### src/rtl/vrf_wb_arbiter_pkg.sv
// Shared defaults and types for the vector register-file write-back path.
package vrf_pkg;

  localparam int unsigned DefWidth       = 16;
  localparam int unsigned DefVectorSize  = 16;
  localparam int unsigned DefNumVectores = 16;
  localparam int unsigned DefIw          = $clog2(DefNumVectores);

  typedef logic [DefIw-1:0]    vreg_idx_t;
  typedef logic [DefWidth-1:0] vec_t [DefVectorSize];

  typedef enum logic {
    REQ_ALU,
    REQ_LSU
  } req_id_t;

endpackage

### src/rtl/vrf_wb_arbiter_if.sv
// Valid/ready write-back request from one producer (ALU or LSU).
interface vrf_wb_arbiter_if
  import vrf_pkg::*;
#(
  parameter int unsigned WIDTH       = DefWidth,
  parameter int unsigned VECTOR_SIZE = DefVectorSize,
  parameter int unsigned IW          = DefIw
);

  logic             valid;
  logic [IW-1:0]    vd;
  logic [WIDTH-1:0] data [VECTOR_SIZE];
  logic             ready;

  modport master (output valid, output vd, output data, input ready);
  modport slave  (input valid, input vd, input data, output ready);

endinterface

### src/rtl/vrf_wb_arbiter_scoreboard.sv
// Per-register in-flight counters: issue backpressure, RAW hazards, underflow flag.
module vrf_scoreboard #(
  parameter int unsigned NUM_VECTORES = 16,
  parameter int unsigned CNT_W        = 2,
  parameter int unsigned IW           = $clog2(NUM_VECTORES)
) (
  input  logic          clk,
  input  logic          rst,
  input  logic          issue_valid,
  input  logic [IW-1:0] issue_vd,
  output logic          issue_ready,
  input  logic          wr_en,
  input  logic [IW-1:0] wr_idx,
  input  logic [IW-1:0] q_v1,
  input  logic [IW-1:0] q_v2,
  output logic          hazard_v1,
  output logic          hazard_v2,
  output logic          err_underflow
);

  localparam logic [CNT_W-1:0] CntMax = '1;

  logic [CNT_W-1:0] cnt_q [NUM_VECTORES];
  logic [CNT_W-1:0] cnt_d [NUM_VECTORES];
  logic             err_q, err_d;
  logic             inc, dec;

  // Ready looks only at the registered count, so a same-cycle commit cannot unstall.
  assign issue_ready   = (cnt_q[issue_vd] != CntMax);
  assign hazard_v1     = (q_v1 != '0) && (cnt_q[q_v1] != '0);
  assign hazard_v2     = (q_v2 != '0) && (cnt_q[q_v2] != '0);
  assign err_underflow = err_q;

  assign inc = issue_valid && issue_ready && (issue_vd != '0);
  assign dec = wr_en && (wr_idx != '0);

  always_comb begin
    cnt_d    = cnt_q;
    err_d    = err_q;
    cnt_d[0] = '0;
    for (int r = 1; r < NUM_VECTORES; r++) begin
      if (inc && (issue_vd == IW'(r)) && !(dec && (wr_idx == IW'(r)))) begin
        cnt_d[r] = cnt_q[r] + CNT_W'(1);
      end else if (dec && (wr_idx == IW'(r)) && !(inc && (issue_vd == IW'(r)))) begin
        if (cnt_q[r] == '0) begin
          err_d = 1'b1;
        end else begin
          cnt_d[r] = cnt_q[r] - CNT_W'(1);
        end
      end
    end
  end

  always_ff @(posedge clk or posedge rst) begin
    if (rst) begin
      cnt_q <= '{default: '0};
      err_q <= 1'b0;
    end else begin
      cnt_q <= cnt_d;
      err_q <= err_d;
    end
  end

endmodule

### src/rtl/vrf_wb_arbiter.sv
// Round-robin arbiter between ALU and LSU for the single vector register-file write port.
module vrf_wb_arbiter
  import vrf_pkg::*;
#(
  parameter  int unsigned WIDTH        = DefWidth,
  parameter  int unsigned VECTOR_SIZE  = DefVectorSize,
  parameter  int unsigned NUM_VECTORES = DefNumVectores,
  parameter  int unsigned CNT_W        = 2,
  localparam int unsigned IW           = $clog2(NUM_VECTORES)
) (
  input  logic             clk,
  input  logic             rst,
  vrf_wb_arbiter_if.slave  alu,
  vrf_wb_arbiter_if.slave  lsu,
  output logic             we3,
  output logic [IW-1:0]    v3,
  output logic [WIDTH-1:0] wd3 [VECTOR_SIZE],
  input  logic             issue_valid,
  input  logic [IW-1:0]    issue_vd,
  output logic             issue_ready,
  input  logic [IW-1:0]    q_v1,
  input  logic [IW-1:0]    q_v2,
  output logic             hazard_v1,
  output logic             hazard_v2,
  output logic             err_underflow
);

  req_id_t          last_q, last_d;
  logic             we3_q, we3_d;
  logic [IW-1:0]    v3_q, v3_d;
  logic [WIDTH-1:0] wd3_q [VECTOR_SIZE];
  logic [WIDTH-1:0] wd3_d [VECTOR_SIZE];
  logic             gnt_alu, gnt_lsu;

  // On a tie the requester that did not win last time goes first.
  assign gnt_alu   = alu.valid && (!lsu.valid || (last_q == REQ_LSU));
  assign gnt_lsu   = lsu.valid && !gnt_alu;
  assign alu.ready = gnt_alu;
  assign lsu.ready = gnt_lsu;

  always_comb begin
    we3_d  = 1'b0;
    v3_d   = v3_q;
    wd3_d  = wd3_q;
    last_d = last_q;
    // v0 is hard-wired zero: the transfer is acknowledged but never written.
    if (gnt_alu) begin
      we3_d  = (alu.vd != '0);
      v3_d   = alu.vd;
      wd3_d  = alu.data;
      last_d = REQ_ALU;
    end else if (gnt_lsu) begin
      we3_d  = (lsu.vd != '0);
      v3_d   = lsu.vd;
      wd3_d  = lsu.data;
      last_d = REQ_LSU;
    end
  end

  always_ff @(posedge clk or posedge rst) begin
    if (rst) begin
      we3_q  <= 1'b0;
      v3_q   <= '0;
      wd3_q  <= '{default: '0};
      last_q <= REQ_LSU;
    end else begin
      we3_q  <= we3_d;
      v3_q   <= v3_d;
      wd3_q  <= wd3_d;
      last_q <= last_d;
    end
  end

  assign we3 = we3_q;
  assign v3  = v3_q;
  assign wd3 = wd3_q;

  vrf_scoreboard #(
    .NUM_VECTORES (NUM_VECTORES),
    .CNT_W        (CNT_W),
    .IW           (IW)
  ) u_scoreboard (
    .clk           (clk),
    .rst           (rst),
    .issue_valid   (issue_valid),
    .issue_vd      (issue_vd),
    .issue_ready   (issue_ready),
    .wr_en         (we3_q),
    .wr_idx        (v3_q),
    .q_v1          (q_v1),
    .q_v2          (q_v2),
    .hazard_v1     (hazard_v1),
    .hazard_v2     (hazard_v2),
    .err_underflow (err_underflow)
  );

endmodule

### src/flat_wrapper.sv
// flat-port wrapper written by rule: the top's interface ports become plain ports
module vrf_wb_arbiter_flat import vrf_pkg::*;
#(
  parameter  int unsigned WIDTH        = DefWidth,
  parameter  int unsigned VECTOR_SIZE  = DefVectorSize,
  parameter  int unsigned NUM_VECTORES = DefNumVectores,
  parameter  int unsigned CNT_W        = 2,
  localparam int unsigned IW           = $clog2(NUM_VECTORES)
)
  (clk, rst, we3, v3, wd3, issue_valid, issue_vd, issue_ready, q_v1, q_v2, hazard_v1, hazard_v2, err_underflow, alu_valid, alu_vd, alu_data, alu_ready, lsu_valid, lsu_vd, lsu_data, lsu_ready);
  vrf_wb_arbiter_if #(.WIDTH(WIDTH), .VECTOR_SIZE(VECTOR_SIZE), .IW((4))) alu_i ();
  vrf_wb_arbiter_if #(.WIDTH(WIDTH), .VECTOR_SIZE(VECTOR_SIZE), .IW((4))) lsu_i ();
  input  logic clk;
  input  logic rst;
  output logic we3;
  output logic [IW-1:0] v3;
  output logic [WIDTH-1:0] wd3[VECTOR_SIZE];
  input  logic issue_valid;
  input  logic [IW-1:0] issue_vd;
  output logic issue_ready;
  input  logic [IW-1:0] q_v1;
  input  logic [IW-1:0] q_v2;
  output logic hazard_v1;
  output logic hazard_v2;
  output logic err_underflow;
  input wire logic [$bits(alu_i.valid)-1:0] alu_valid;
  input wire logic [$bits(alu_i.vd)-1:0] alu_vd;
  input wire logic [$bits(alu_i.data)-1:0] alu_data;
  output wire logic [$bits(alu_i.ready)-1:0] alu_ready;
  input wire logic [$bits(lsu_i.valid)-1:0] lsu_valid;
  input wire logic [$bits(lsu_i.vd)-1:0] lsu_vd;
  input wire logic [$bits(lsu_i.data)-1:0] lsu_data;
  output wire logic [$bits(lsu_i.ready)-1:0] lsu_ready;
  assign alu_i.valid = alu_valid;
  assign alu_i.vd = alu_vd;
  assign alu_i.data = {>>{alu_data}};
  assign alu_ready = alu_i.ready;
  assign lsu_i.valid = lsu_valid;
  assign lsu_i.vd = lsu_vd;
  assign lsu_i.data = {>>{lsu_data}};
  assign lsu_ready = lsu_i.ready;
  vrf_wb_arbiter #(.WIDTH(WIDTH), .VECTOR_SIZE(VECTOR_SIZE), .NUM_VECTORES(NUM_VECTORES), .CNT_W(CNT_W)) u_core (.clk(clk), .rst(rst), .alu(alu_i), .lsu(lsu_i), .we3(we3), .v3(v3), .wd3(wd3), .issue_valid(issue_valid), .issue_vd(issue_vd), .issue_ready(issue_ready), .q_v1(q_v1), .q_v2(q_v2), .hazard_v1(hazard_v1), .hazard_v2(hazard_v2), .err_underflow(err_underflow));
endmodule
### config.mk
export PLATFORM = ihp-sg13g2
export DESIGN_NAME = vrf_wb_arbiter_flat
export DESIGN_NICKNAME = d
export VERILOG_FILES = /design/src/rtl/vrf_wb_arbiter_pkg.sv /design/src/rtl/vrf_wb_arbiter_if.sv /design/src/rtl/vrf_wb_arbiter_scoreboard.sv /design/src/rtl/vrf_wb_arbiter.sv /design/src/flat_wrapper.sv
export SDC_FILE = /design/constraint.sdc
export NUM_CORES = 1
export LEC_CHECK = 0
export BUFFER_PORTS_ARGS = -buffer_cell sg13g2_buf_4
export CAP_MARGIN = 20
export CORE_MARGIN = 35
export CORE_UTILIZATION = 51
export DETAILED_ROUTE_END_ITERATION = 7
export GPL_TIMING_DRIVEN = 0
export PLACE_DENSITY = 0.88
export SETUP_SLACK_MARGIN = 0.02
export SYNTH_ARGS = -nofsm -noshare
export SYNTH_HDL_FRONTEND = slang
export SYNTH_SLANG_ARGS = --single-unit
export TNS_END_PERCENT = 50
### constraint.sdc
create_clock -name clk -period 12.76 [get_ports clk]
set_clock_uncertainty 0.2 [all_clocks]
set_input_delay 0 -clock clk [delete_from_list [all_inputs] [get_ports clk]]
set_output_delay 0 -clock clk [all_outputs]
set_load 0.03 [all_outputs]
### ihp-sg13g2_excerpts/config.mk
# From ihp-sg13g2/config.mk (excerpt)
# A value set with ?= is a default, which the design's own settings replace.
export DONT_USE_CELLS += \
sg13g2_lgcp_1 \
sg13g2_sighold \
sg13g2_slgcp_1 \
sg13g2_dfrbp_2
export MIN_ROUTING_LAYER    ?= Metal2
export MAX_ROUTING_LAYER    ?= Metal5
### ihp-sg13g2_excerpts/tech.lef
# From ihp-sg13g2/lef/sg13g2_tech.lef (excerpt)
LAYER Metal2
  TYPE ROUTING ;
  DIRECTION VERTICAL ;
  PITCH 0.48 ;
  WIDTH 0.20 ;
END Metal2
LAYER Metal3
  TYPE ROUTING ;
  DIRECTION HORIZONTAL ;
  PITCH 0.42 ;
  WIDTH 0.20 ;
END Metal3
LAYER Metal4
  TYPE ROUTING ;
  DIRECTION VERTICAL ;
  PITCH 0.48 ;
  WIDTH 0.20 ;
END Metal4
LAYER Metal5
  TYPE ROUTING ;
  DIRECTION HORIZONTAL ;
  PITCH 0.42 ;
  WIDTH 0.20 ;
END Metal5
# From ihp-sg13g2/lef/sg13g2_stdcell.lef (excerpt)
SITE CoreSite
  CLASS CORE ;
  SIZE 0.48 BY 3.78 ;
END CoreSite
### ihp-sg13g2_excerpts/setRC.tcl
# From ihp-sg13g2/setRC.tcl (excerpt)
# kohm/um and pF/um, for estimates until the routed wires are extracted.
set_layer_rc -layer Metal2 -resistance 2.53519E-03 -capacitance 1.69121E-04
set_layer_rc -layer Metal3 -resistance 1.54329E-03 -capacitance 1.82832E-04
set_layer_rc -layer Metal4 -resistance 6.31424E-04 -capacitance 1.66454E-04
set_layer_rc -layer Metal5 -resistance 6.84051E-04 -capacitance 8.57431E-05
set_wire_rc -signal -resistance 2.07259E-03 -capacitance 1.73072E-04
set_wire_rc -clock -resistance 2.48603E-03 -capacitance 1.44812E-04
### ihp-sg13g2_excerpts/cells.lib
/* An excerpt, not the whole library; the values are those that the flow read. It holds, for a
   selection of cell families, the type with the most total area after synthesis of the first run.
   It also covers part of the worst setup path after synthesis of the first run. Delay tables are
   given for some arcs of that path, cut to the rows and columns near its slews and loads. Of an
   arc's conditions, only those that set its delay on the path are kept. The other tables are
   samples, cut to their first index points. Everything else is left out. */
/* ihp-sg13g2/lib/sg13g2_stdcell_typ_1p20V_25C.lib */
library (sg13g2_stdcell_typ_1p20V_25C) {
  delay_model : table_lookup;
  capacitive_load_unit (1,pf);
  leakage_power_unit : "1pW";
  time_unit : "1ns";
  voltage_unit : "1V";
  input_threshold_pct_fall : 50;
  input_threshold_pct_rise : 50;
  nom_temperature : 25;
  nom_voltage : 1.2;
  output_threshold_pct_fall : 50;
  output_threshold_pct_rise : 50;
  slew_lower_threshold_pct_fall : 20;
  slew_lower_threshold_pct_rise : 20;
  slew_upper_threshold_pct_fall : 80;
  slew_upper_threshold_pct_rise : 80;
  operating_conditions (sg13g2_stdcell_typ_1p20V_25C) {
    process : 1;
    temperature : 25;
    voltage : 1.2;
  }
  power_lut_template (POWER_7x7ds1) {
    variable_1 : input_transition_time;
    variable_2 : total_output_net_capacitance;
  }
  lu_table_template (TIMING_DELAY_7x7ds1) {
    variable_1 : input_net_transition;
    variable_2 : total_output_net_capacitance;
  }
  power_lut_template (passive_POWER_7x1ds1) {
    variable_1 : input_transition_time;
  }
  cell (sg13g2_a221oi_1) {
    area : 14.5152;
    pin (Y) {
      direction : "output";
      function : "!((A1*A2)+(B1*B2)+C1)";
      max_capacitance : 0.3;
      timing () {
        related_pin : "B1";
        timing_sense : negative_unate;
        timing_type : combinational;
        when : "(A1 * !A2 * B2 * !C1)";
        cell_rise (TIMING_DELAY_7x7ds1) {
          index_1 ("0.0186, 0.0966");
          index_2 ("0.001, 0.0234, 0.039");
          values ( \
            "0.0954356, 0.296232, 0.433787", \
            "0.122105, 0.32595, 0.464102" \
          );
        }
      }
    }
    pin (A1) {
      direction : "input";
      capacitance : 0.00296655;
    }
    pin (A2) {
      direction : "input";
      capacitance : 0.00300247;
    }
    pin (B1) {
      direction : "input";
      capacitance : 0.00292453;
    }
    pin (B2) {
      direction : "input";
      capacitance : 0.00302059;
    }
    pin (C1) {
      direction : "input";
      capacitance : 0.0028559;
    }
  }
  cell (sg13g2_a22oi_1) {
    area : 10.8486;
    cell_leakage_power : 138.865;
    pin (Y) {
      direction : "output";
      function : "!((A1*A2)+(B1*B2))";
      max_capacitance : 0.3;
      internal_power () {
        related_pin : "B2";
        rise_power (POWER_7x7ds1) {
          index_1 ("0.0186, 0.0966, 0.174");
          index_2 ("0.001, 0.0234, 0.039");
          values ( \
            "0.00281697, 0.00308297, 0.00307013", \
            "0.0025287, 0.00283682, 0.00290259", \
            "0.00258575, 0.00281569, 0.0028064" \
          );
        }
      }
    }
    pin (A1) {
      direction : "input";
      capacitance : 0.00310361;
    }
    pin (A2) {
      direction : "input";
      capacitance : 0.00309569;
    }
    pin (B1) {
      direction : "input";
      capacitance : 0.00303787;
    }
    pin (B2) {
      direction : "input";
      capacitance : 0.00301539;
    }
  }
  cell (sg13g2_buf_4) {
    area : 14.5152;
    pin (X) {
      direction : "output";
      function : "A";
      max_capacitance : 1.2;
      timing () {
        related_pin : "A";
        timing_sense : positive_unate;
        timing_type : combinational;
        cell_fall (TIMING_DELAY_7x7ds1) {
          index_1 ("0.0186, 0.0966, 0.174");
          index_2 ("0.001, 0.0936");
          values ( \
            "0.0624446, 0.126646", \
            "0.0998451, 0.165055", \
            "0.124525, 0.191821" \
          );
        }
      }
    }
    pin (A) {
      direction : "input";
      capacitance : 0.00370215;
    }
  }
  cell (sg13g2_dfrbpq_1) {
    area : 48.9888;
    cell_leakage_power : 510.516;
    pin (Q) {
      direction : "output";
      function : "IQ";
      max_capacitance : 0.3;
      timing () {
        related_pin : "CLK";
        timing_sense : non_unate;
        timing_type : rising_edge;
        cell_fall (TIMING_DELAY_7x7ds1) {
          index_1 ("0.0186, 0.0966");
          index_2 ("0.001, 0.0234");
          values ( \
            "0.154285, 0.209118", \
            "0.191894, 0.246853" \
          );
        }
      }
    }
    pin (CLK) {
      direction : "input";
      capacitance : 0.00276968;
      internal_power () {
        rise_power (passive_POWER_7x1ds1) {
          index_1 ("0.0186, 0.0966, 0.174");
          values ( \
            "0.0110468, 0.0106605, 0.0106869" \
          );
        }
      }
    }
    pin (D) {
      direction : "input";
      capacitance : 0.00141962;
    }
    pin (RESET_B) {
      direction : "input";
      capacitance : 0.00508666;
    }
    ff (IQ,IQN) {
      clear : "RESET_B'";
      clocked_on : "CLK";
      next_state : "D";
    }
  }
  cell (sg13g2_mux4_1) {
    area : 38.1024;
    pin (X) {
      direction : "output";
      function : "(A0*(!S0*!S1))+(A1*(S0*!S1))+(A2*(!S0*S1))+(A3*(S0*S1))";
      max_capacitance : 0.3;
      timing () {
        related_pin : "A2";
        timing_sense : positive_unate;
        timing_type : combinational;
        cell_fall (TIMING_DELAY_7x7ds1) {
          index_1 ("0.0186, 0.0966, 0.174");
          index_2 ("0.001, 0.0234");
          values ( \
            "0.169884, 0.250933", \
            "0.201829, 0.282889", \
            "0.227137, 0.308401" \
          );
        }
      }
    }
    pin (A0) {
      direction : "input";
      capacitance : 0.0027824;
    }
    pin (A1) {
      direction : "input";
      capacitance : 0.00275974;
    }
    pin (A2) {
      direction : "input";
      capacitance : 0.00278105;
    }
    pin (A3) {
      direction : "input";
      capacitance : 0.00284281;
    }
    pin (S0) {
      direction : "input";
      capacitance : 0.00824878;
    }
    pin (S1) {
      direction : "input";
      capacitance : 0.00501805;
    }
  }
  cell (sg13g2_o21ai_1) {
    area : 9.072;
    cell_leakage_power : 126.64;
    pin (Y) {
      direction : "output";
      function : "!((A1+A2)*B1)";
      max_capacitance : 0.3;
      timing () {
        related_pin : "A1";
        timing_sense : negative_unate;
        timing_type : combinational;
        cell_rise (TIMING_DELAY_7x7ds1) {
          index_1 ("0.0186, 0.0966, 0.174");
          index_2 ("0.001, 0.0234");
          values ( \
            "0.0668415, 0.223627", \
            "0.0953483, 0.256032", \
            "0.113884, 0.283765" \
          );
        }
        cell_fall (TIMING_DELAY_7x7ds1) {
          index_1 ("0.0186, 0.0966, 0.174");
          index_2 ("0.001, 0.0234");
          values ( \
            "0.0463427, 0.141384", \
            "0.0732122, 0.176555", \
            "0.089886, 0.206298" \
          );
        }
      }
    }
    pin (A1) {
      direction : "input";
      capacitance : 0.00337155;
    }
    pin (A2) {
      direction : "input";
      capacitance : 0.0033406;
    }
    pin (B1) {
      direction : "input";
      capacitance : 0.00320963;
    }
  }
  cell (sg13g2_or4_1) {
    area : 14.5152;
    pin (X) {
      direction : "output";
      function : "(A+B+C+D)";
      max_capacitance : 0.3;
      timing () {
        related_pin : "C";
        timing_sense : positive_unate;
        timing_type : combinational;
        cell_fall (TIMING_DELAY_7x7ds1) {
          index_1 ("0.0186, 0.0966, 0.174");
          index_2 ("0.001, 0.0234");
          values ( \
            "0.166238, 0.252877", \
            "0.191865, 0.279143", \
            "0.213231, 0.301363" \
          );
        }
      }
    }
    pin (A) {
      direction : "input";
      capacitance : 0.00258785;
    }
    pin (B) {
      direction : "input";
      capacitance : 0.00249715;
    }
    pin (C) {
      direction : "input";
      capacitance : 0.00246439;
    }
    pin (D) {
      direction : "input";
      capacitance : 0.00238229;
    }
  }
}
---- The excerpt's cells in the synthesized netlist of the first run ----
cells by type
  cell type         number  area (um^2)
  dfrbpq_1          293     14353.7
  a22oi_1           269     2918.3
  o21ai_1           297     2694.4
  mux4_1            12      457.2
  buf_4             9       130.6
  a221oi_1          2       29.0
  or4_1             2       29.0
  other types (26)  603     4483.4
  total             1487    25095.7

---- Worst setup path after synthesis of the first run, arc by arc ----
Ideal clock, no wire load.
start of the path
  kind .................................... register to register
  clock arrival at the launching flip-flop .. 0.0000 ns
arcs
  cell type  timing arc  edges       slew at the input (ns)  load capacitance (pF)  cell delay (ns)
  dfrbpq_1   CLK->Q      rise->fall  0.0000                  0.0036                 0.1515
  buf_4      A->X        fall->fall  0.0218                  0.0177                 0.0756
  mux2_1     A0->X       fall->fall  0.0286                  0.0027                 0.1070
  mux4_1     A2->X       fall->fall  0.0347                  0.0058                 0.1938
  a221oi_1   B1->Y       fall->rise  0.0470                  0.0039                 0.1309
  buf_4      A->X        rise->rise  0.1187                  0.0231                 0.1394
  o21ai_1    A1->Y       rise->fall  0.0440                  0.0036                 0.0662
  buf_4      A->X        fall->fall  0.0436                  0.0279                 0.0932
  o21ai_1    A1->Y       fall->rise  0.0367                  0.0127                 0.1557
  o21ai_1    A1->Y       rise->fall  0.1631                  0.0024                 0.0948
  or4_1      C->X        fall->fall  0.0511                  0.0014                 0.1786
at the end point
  arrival ................................. 1.3867 ns
  required time ........................... 12.4361 ns
  path slack .............................. 11.0494 ns

==> impl_results.md, run 1 <==
* Status: did not finish
* Halt Stage: 4_1_cts
* Error message: [ERROR DPL-0038] Utilization greater than 100%, impossible to legalize
* Initial Util at 52.5%
* Cell variety after synth at 33
* Complex-gate fraction of the synthesized area at roughly a quarter
* FP Rows at between 50 and 60
* Post-CTS Setup Bufs at 0
* Top cells by count, synth: o21ai_1, dfrbpq_1, inv_1
* Most frequent cell after synthesis: o21ai_1
* Mux cell area share after synthesis at 2.98%
* Ys Warns at 1
* Port Buf Inserts at ~800
* Synth area leader: dfrbpq_1
* Simple-gate area share of the yosys netlist at 5.76%
* Synth area leaders: dfrbpq_1, a22oi_1, o21ai_1
* Placer congestion estimate at around 0.73
* Max clock buf depth at 3
* Hold_buf cts at 496
* Largest family of logic cells by synthesized area: compound AO/OA/AOI/OAI gates
* XOR/XNOR share of the synthesized area at 0.116%
* Mapped cell area at roughly 25,000 um^2
* Gate count of the mapped netlist at approximately 1,500
* #FFs+latches synth at 293
* Die Y at around 300 um
* I/O pins at 804
* Post-CTS Resized at 0
* DP HPWL at roughly 110,000 um
* Die width at 292 um
* Post-Syn Area per Cell at 16.9 um^2
* Mapped Nets at between 2,000 and 2,500
* Ys flop type: dfrbpq_1
* Sequential cell area fraction in the yosys report at roughly 57%
* H-tree depth at 3
* Root buf cell: buf_8
* Num CTS Buffers at between 40 and 50
* Clock sink count at 293
* Area share of the largest cell type after synthesis at a little under three fifths
## per-stage QoR
stage                     hold WS [ns]  worst slack (ns)  area, um^2  std cells
after detailed placement       -0.0239             10.54       37700       2428
after floorplan                -0.0883              7.41       25100       1487
after global placement         -0.0236              5.51       36600       2282
## cell families after synthesis
logic type	Yosys count
buffers and inverters	398
AND/OR/NAND/NOR	159
multiplexers	28
flip-flops	293
XOR/XNOR	2
AO/OA/AOI/OAI	607
==> inputs of run 2 (changes only) <==
Settings changed: CORE_UTILIZATION 51 to 40, PLACE_DENSITY 0.88 to unset, PLACE_DENSITY_LB_ADDON set to 0.15, SETUP_SLACK_MARGIN 0.02 to unset.
==> impl_results.md, run 2 <==
* Status: completed
* Global-route wire length before repair at 197,000 um
* CP Max Fanout at 8
* H-tree depth at 3 (unchanged)
* CTS tree: built
* Cell variety after synth at 33 (unchanged)
* Initial antenna violation count at 2
* RSZ-0062 raised after global routing: no
* GR Overflow Total at 0
* FP Rows at 65 (+14%)
* Placed cell areas at 37,700 um^2 (about the same)
* Synth area leader: dfrbpq_1
* Number of remaining DRC errors at 0
* Crit-path most repeated cell: buf_1
* Fill count at roughly 2,000
* CP peak stage delay at roughly 0.40 ns
* Detailed Route Iter0 Violations at approximately 2,500
* Num CTS Buffers at 46 (unchanged)
* Vias in the first global route at ~20,000
* Most frequent cell after synthesis: o21ai_1
* Core box area at just over 60,000 um^2
* Post-CTS Setup Bufs at 0 (unchanged)
* Least-Margin Pin Slew at between 0.4 and 0.5 ns
* Synth area leaders: dfrbpq_1, a22oi_1, o21ai_1
* Worst VDD drop at 1760 uV
* Ys flop type: dfrbpq_1
* Worst-path cell chain: dlygate4sd3_1, buf_4, inv_1, a21oi_1, buf_1, buf_1, buf_1, buf_1, buf_1, buf_1, a22oi_1, o21ai_1, dlygate4sd3_1
* Clk slew on worst S/H paths at ~0.030 ns
* Most common cell after layout, fill and taps aside: buf_4
* Gate count of the mapped netlist at 1,487 (unchanged)
* Layout Cells excl Fill at around 3,000
* DP HPWL at 107,000 um (-2.1%)
* Routed via count at between 20,000 and 25,000
* Worst path arrival time at approximately 2.7 ns
* Die ar. at between 100,000 and 150,000 um^2
* Pin count of the biggest net entering global routing at 9
* Max clock buf depth at 3 (unchanged)
* Top Family by Delay on Critical Path: buffers and inverters
* #FFs+latches synth at 293 (unchanged)
* Port Buf Inserts at 795 (unchanged)
* Nets at 3,547
* Metal2 wire length at roughly 68,000 um
* Final hold vios at 0
* Slowest CP cell: dlygate4sd3_1
* Crit path capture type: register
* Leakage power at between 1000 and 1500 nW
* Initial Util at 40.9% (-12 points)
* Hold/Removal Path Class: input pin to register
* Post-Syn Area per Cell at 16.9 um^2 (unchanged)
* Worst skew pair latency at roughly 0.32 ns
* Metal3 WL post-DR at roughly 65,000 um
* Die width at 321 um (+9.8%)
* Max Cap Viol at 0
* Design area at 48,500 um^2
* Mapped cell area at 25,100 um^2 (unchanged)
* Ys Warns at 1 (unchanged)
* Post-CTS Resized at 0 (unchanged)
* Fin crit period at roughly 2.7 ns
* Startpoint types: input pin
* Max-fanout violation count at 0
* Final Cycle Share at between 20 and 25%
* Placer congestion estimate at 0.750 (+2.6%)
* Share of post-route cells with drive strength above 1 at between 20% and 30%
* Setup Viol. Count Final at 0
* Routed length per instance at 51.9 um
* Top cells by count, synth: o21ai_1, dfrbpq_1, inv_1
* Post-route ant nets at 0
* Die Y at 321 um (+9.8%)
* Max layer used: Metal5
* GRT Util Overall at a little under a fifth
* # placed instances at 2,430 (+0.082%)
* Number of flip-flops under the largest register name at ~260
* Max-slew violations at 0
* Routed wl Metal4 at roughly 19,000 um
* Kind of critical path: input pin to register
* Sequential cell area fraction in the yosys report at 57.2% (unchanged)
* I/O pins at 804 (unchanged)
* Commonest cells after routing, fill and taps aside: buf_4, dlygate4sd3_1, o21ai_1
* Post-Route WL at 156,000 um
* Clock sink count at 293 (unchanged)
* Max_slew headroom at between 80% and 90%
* Mapped Nets at 2,024 (unchanged)
* Drt pass-1 iters at 5
* Sum of buffers and inverters on the critical path at 10
* Drt via density at around 6.9
* FMAX at approximately 370 MHz
* Area grow syn2layout at 93.1%
* Area share of the largest cell type after synthesis at 57.2% (unchanged)
* Worst path required time at 12.76 ns
* Post-Route Setup TNS at 0 ns
* Tap Cells at 0
* Hold_buf cts at 498 (+0.40%)
* Cell Pwr Density at 63.3 nW/um^2
* Pwr Total at about 0.003 W
* Root buf cell: buf_8
==> run 2: cell counts after synthesis <==
No cell type changed its count.
==> run 2: cells by family (layout without fill, tap and decap cells) <==
logic type                Yosys count  count (layout)  share of synthesized area (%)
DFF                               293             293                           57.2
muxes                              28              28                           2.98
AOI/OAI and AO/OA                 607             607                           23.9
other                               0               3                              0
xor gates and xnor gates            2               2                          0.116
and+or+nand+nor                   159             159                           5.76
buffers and inverters             398            1923                           10.0
==> run 2: power by group <==
part           internal (W)  total, W  switching (W)
Combinational      0.000406  0.000788       0.000382
Clock              0.000512  0.000831       0.000318
Sequential          0.00138   0.00145      0.0000680
Total               0.00230   0.00307       0.000768
==> run 2: final timing paths <==
| kind | startpoint | endpoint | slack [ns] | cells past startpoint |
|---|---|---|---|---|
| worst min register to register | u_core.u_scoreboard.cnt_q[4] | u_core.u_scoreboard.cnt_q[4] | 0.12 | 1 |
| min in group asynchronous | rst | u_core.u_scoreboard.err_underflow | 0.26 | 4 |
| max in group asynchronous | rst | u_core.wd3[195] | 11.19 | 7 |
| worst max register to register | u_core.last_q | u_core.wd3[160] | 10.07 | 10 |
| worst min-delay path | issue_vd[0] | u_core.u_scoreboard.cnt_q[13] | 0.006 | 6 |
| worst max-delay path | alu_valid | u_core.wd3[160] | 10.03 | 13 |
==> run 2: metrics by stage <==
stage / hold WS, ns / setup WS, ns / util [%]
3_5_place_dp: -0.0229 / 10.50 / 61.4
6_report: 0.00573 / 10.03 / 78.9
3_3_place_gp: -0.0243 / 5.20 / 59.6
2_1_floorplan: -0.0883 / 7.41 / -
5_1_grt: 0.00715 / 9.95 / 78.9
4_1_cts: -0.339 / 10.14 / 78.0
==> run 2: metal layers <==
metal,vias to the layer above,GRT usage [%]
Metal5,-,0.824
Metal4,230,3.16
Metal3,1927,28.1
Metal2,10200,41.4
Metal1,8480,-
==> run 2: cell type report <==
| class | instances | area [um^2] | area share [%] |
|---|---|---|---|
| timing repair buffer | 1475 | 21300 | 43.9 |
| multi-input combinational | 796 | 8240 | 17.0 |
| inverter | 284 | 1550 | 3.19 |
| antenna | 3 | 16.3 | 0.0337 |
| buffer | 114 | 967 | 2.00 |
| sequential | 293 | 14400 | 29.6 |
| clock buffer | 50 | 2050 | 4.23 |
==> run 2: worst register-to-register path, stage delays in order, from the launching register on <==
cell	delay, ns
dfrbpq_1	0.19
a21oi_1	0.08
buf_1	0.17
buf_1	0.25
buf_1	0.18
buf_1	0.23
buf_1	0.22
buf_1	0.38
a22oi_1	0.21
o21ai_1	0.07
dlygate4sd3_1	0.40
Note: power is estimated with default switching activity, not from simulation.
==> inputs of run 3 (changes only) <==
Clock period 12.76 ns to 2.4 ns, I/O delays scaled along.
==> impl_results.md, run 3 (same netlist as run 2, synthesis figures left out) <==
* Number of remaining DRC errors at 0 (unchanged)
* Root buf cell: buf_8
* Routed via count at 20,700 (-0.63%)
* Fin crit period at roughly 2.5 ns
* Drt via density at 6.86 (-0.59%)
* Top Family by Delay on Critical Path: buffers and inverters
* I/O pins at 804 (unchanged)
* Commonest cells after routing, fill and taps aside: buf_4, dlygate4sd3_1, o21ai_1
* Status: finished, violations left
* GR Overflow Total at 0 (unchanged)
* Comb pwr share at 25.7% (about the same)
* Vias in the first global route at 19,500 (-1.3%)
* Final hold slack at 0.0540 ns (+0.0482 ns)
* Sw Ratio at 24.7% (-0.33 points)
* Net Switching at 0.00400 W (+420%)
* Hold/Removal Path Class: input pin to primary output
* Slowest CP cell: dlygate4sd3_1
* Metal2 wire length at 69,000 um (+1.0%)
* Startpoint types: register
* Worst skew pair latency at 0.31 ns (about the same)
* Metal3 WL post-DR at 63,200 um (-3.4%)
* Post-Route WL at 153,000 um (-2.3%)
* Clk slew on worst S/H paths at 0.03 ns (about the same)
* Failing checks: setup timing
* Num CTS Buffers at 46 (unchanged)
* Part of the power in registers at 47.5% (+0.3 points)
* Fin util at 79.0% (about the same)
* Max-fanout violation count at 0 (unchanged)
* Crit path capture type: register
* Worst reg-to-reg path cell count at 10 (unchanged)
* Clock sink count at 293 (unchanged)
* DP HPWL at 106,000 um (-0.84%)
* Detailed Route Iter0 Violations at 2,667 (+7.6%)
* Clk network pwr share at 26.8% (-0.3 points)
* Cell Pwr Density at 334 nW/um^2 (+430%)
* Core box area at 61,400 um^2 (unchanged)
* Int Power at 0.0122 W (+430%)
* FMAX at 403 MHz
* Die width at 321 um (unchanged)
* Most common cell after layout, fill and taps aside: buf_4
* Routed wl Metal4 at 17,600 um (-7.5%)
* Area grow syn2layout at 93.2% (about the same)
* Worst-path cell chain: a21oi_1, buf_1, buf_2, buf_1, buf_2, buf_1, buf_1, a22oi_1, o21ai_1, dlygate4sd3_1
* Placer congestion estimate at 0.728 (-3.0%)
* Drt pass-1 iters at 5 (unchanged)
* Initial antenna violation count at 2 (unchanged)
* Kind of critical path: register to register
* CP Max Fanout at 8 (unchanged)
* Setup ws final at -0.0834 ns (-10.11 ns)
* CP peak stage delay at 0.48 ns (+0.08 ns)
* Port Buf Inserts at 795 (unchanged)
* Least-Margin Pin Slew at 0.376 ns (-0.0324 ns)
* Post-Route Setup TNS at -0.0834 ns (-0.0834 ns)
* H-tree depth at 3 (unchanged)
* Share of post-route cells with drive strength above 1 at 29.0% (+0.36 points)
* Max_slew headroom at 85.0% (+1.3 points)
* CTS tree: built
* Max Cap Viol at 0 (unchanged)
* Design area at 48,500 um^2 (about the same)
* Max-slew violations at 0 (unchanged)
* Number of flip-flops under the largest register name at 256 (unchanged)
* Placed cell areas at 37,700 um^2 (about the same)
* Global-route wire length before repair at 194,000 um (-1.4%)
* Pin count of the biggest net entering global routing at 9 (unchanged)
* Post-route ant nets at 0 (unchanged)
* Hold Path Cell Cnt at 3 (-3)
* Nets at 3,548 (+0.028%)
* Tap Cells at 0 (unchanged)
* Crit-path most repeated cell: buf_1
* GRT Util Overall at 17.7% (-0.32 points)
* Leakage power at 1470 nW (-0.16%)
* Die Y at 321 um (unchanged)
* Sum of buffers and inverters on the critical path at 7 (-3)
* Die ar. at 103,000 um^2 (unchanged)
* Max clock buf depth at 3 (unchanged)
* Final hold vios at 0 (unchanged)
* Worst path required time at 2.38 ns (-10.38 ns)
* Setup Viol. Count Final at 1 (+1)
* Routed length per instance at 50.7 um (-2.2%)
* Worst VDD drop at 9110 uV (+420%)
* Worst path arrival time at 2.47 ns (-0.26 ns)
* Worst path depth at 10 (-3)
* Initial Util at 40.9% (unchanged)
* FP Rows at 65 (unchanged)
* Final Cycle Share at 103%
run 3: power groups by stage:
stage	Combinational [W]	Sequential (W)	Clock, W
3_5_place_dp	0.00302	0.00765	0
4_1_cts	0.00386	0.00762	0.00421
6_report	0.00416	0.00769	0.00434
2_1_floorplan	0.000845	0.00808	0
3_3_place_gp	0.00288	0.00767	0
5_1_grt	0.00431	0.00772	0.00445
run 3: layout make-up:
type                    count  area [um^2]
diodes                      1         5.44
plain buffers             114          967
repair buffers           1476        21300
multi-input cells         796         8240
flip-flops and latches    293        14400
fillers                  1982        12900
inverters                 284         1550
clock buffers              50         2050
run 3: path summary, 6_finish.rpt:
check,to,start,slack (ns)
min reg2reg,u_core.u_scoreboard.cnt_q[27],u_core.u_scoreboard.cnt_q[26],0.12
max reg2reg,u_core.wd3[159],u_core.last_q,-0.08
min in group asynchronous,u_core.we3,rst,0.31
max in group asynchronous,u_core.wd3[21],rst,0.81
min,hazard_v2,q_v2[2],0.05
max,u_core.wd3[159],u_core.last_q,-0.08
run 3: repair_timing:
action                                  4_1_cts  5_1_grt
setup buffers                                 0        0
hold buffers                                498       36
endpoints found under the setup margin        0      128
resized for setup                             0       10
endpoints found under the hold margin       287       43
run 3: routing by layer:
layer,track usage [%],part of all wire [%]
Metal5,0.867,2.1
Metal4,3.07,11
Metal3,26.9,41
Metal2,41.5,45
run 3: tightest hold or removal path: stages:
cell and delay (ns):
buf_4 0.06, mux4_1 0.09, buf_4 0.11
run 3: per-stage QoR:
stage               worst slack [ns]  cells  power, W
floorplan                      0.689   1487   0.00893
global placement              -0.122   2282    0.0105
detailed placement             0.137   2429    0.0107
CTS                          0.00793   2977    0.0157
global route                 -0.0931   3014    0.0165
finish                       -0.0834   3014    0.0162
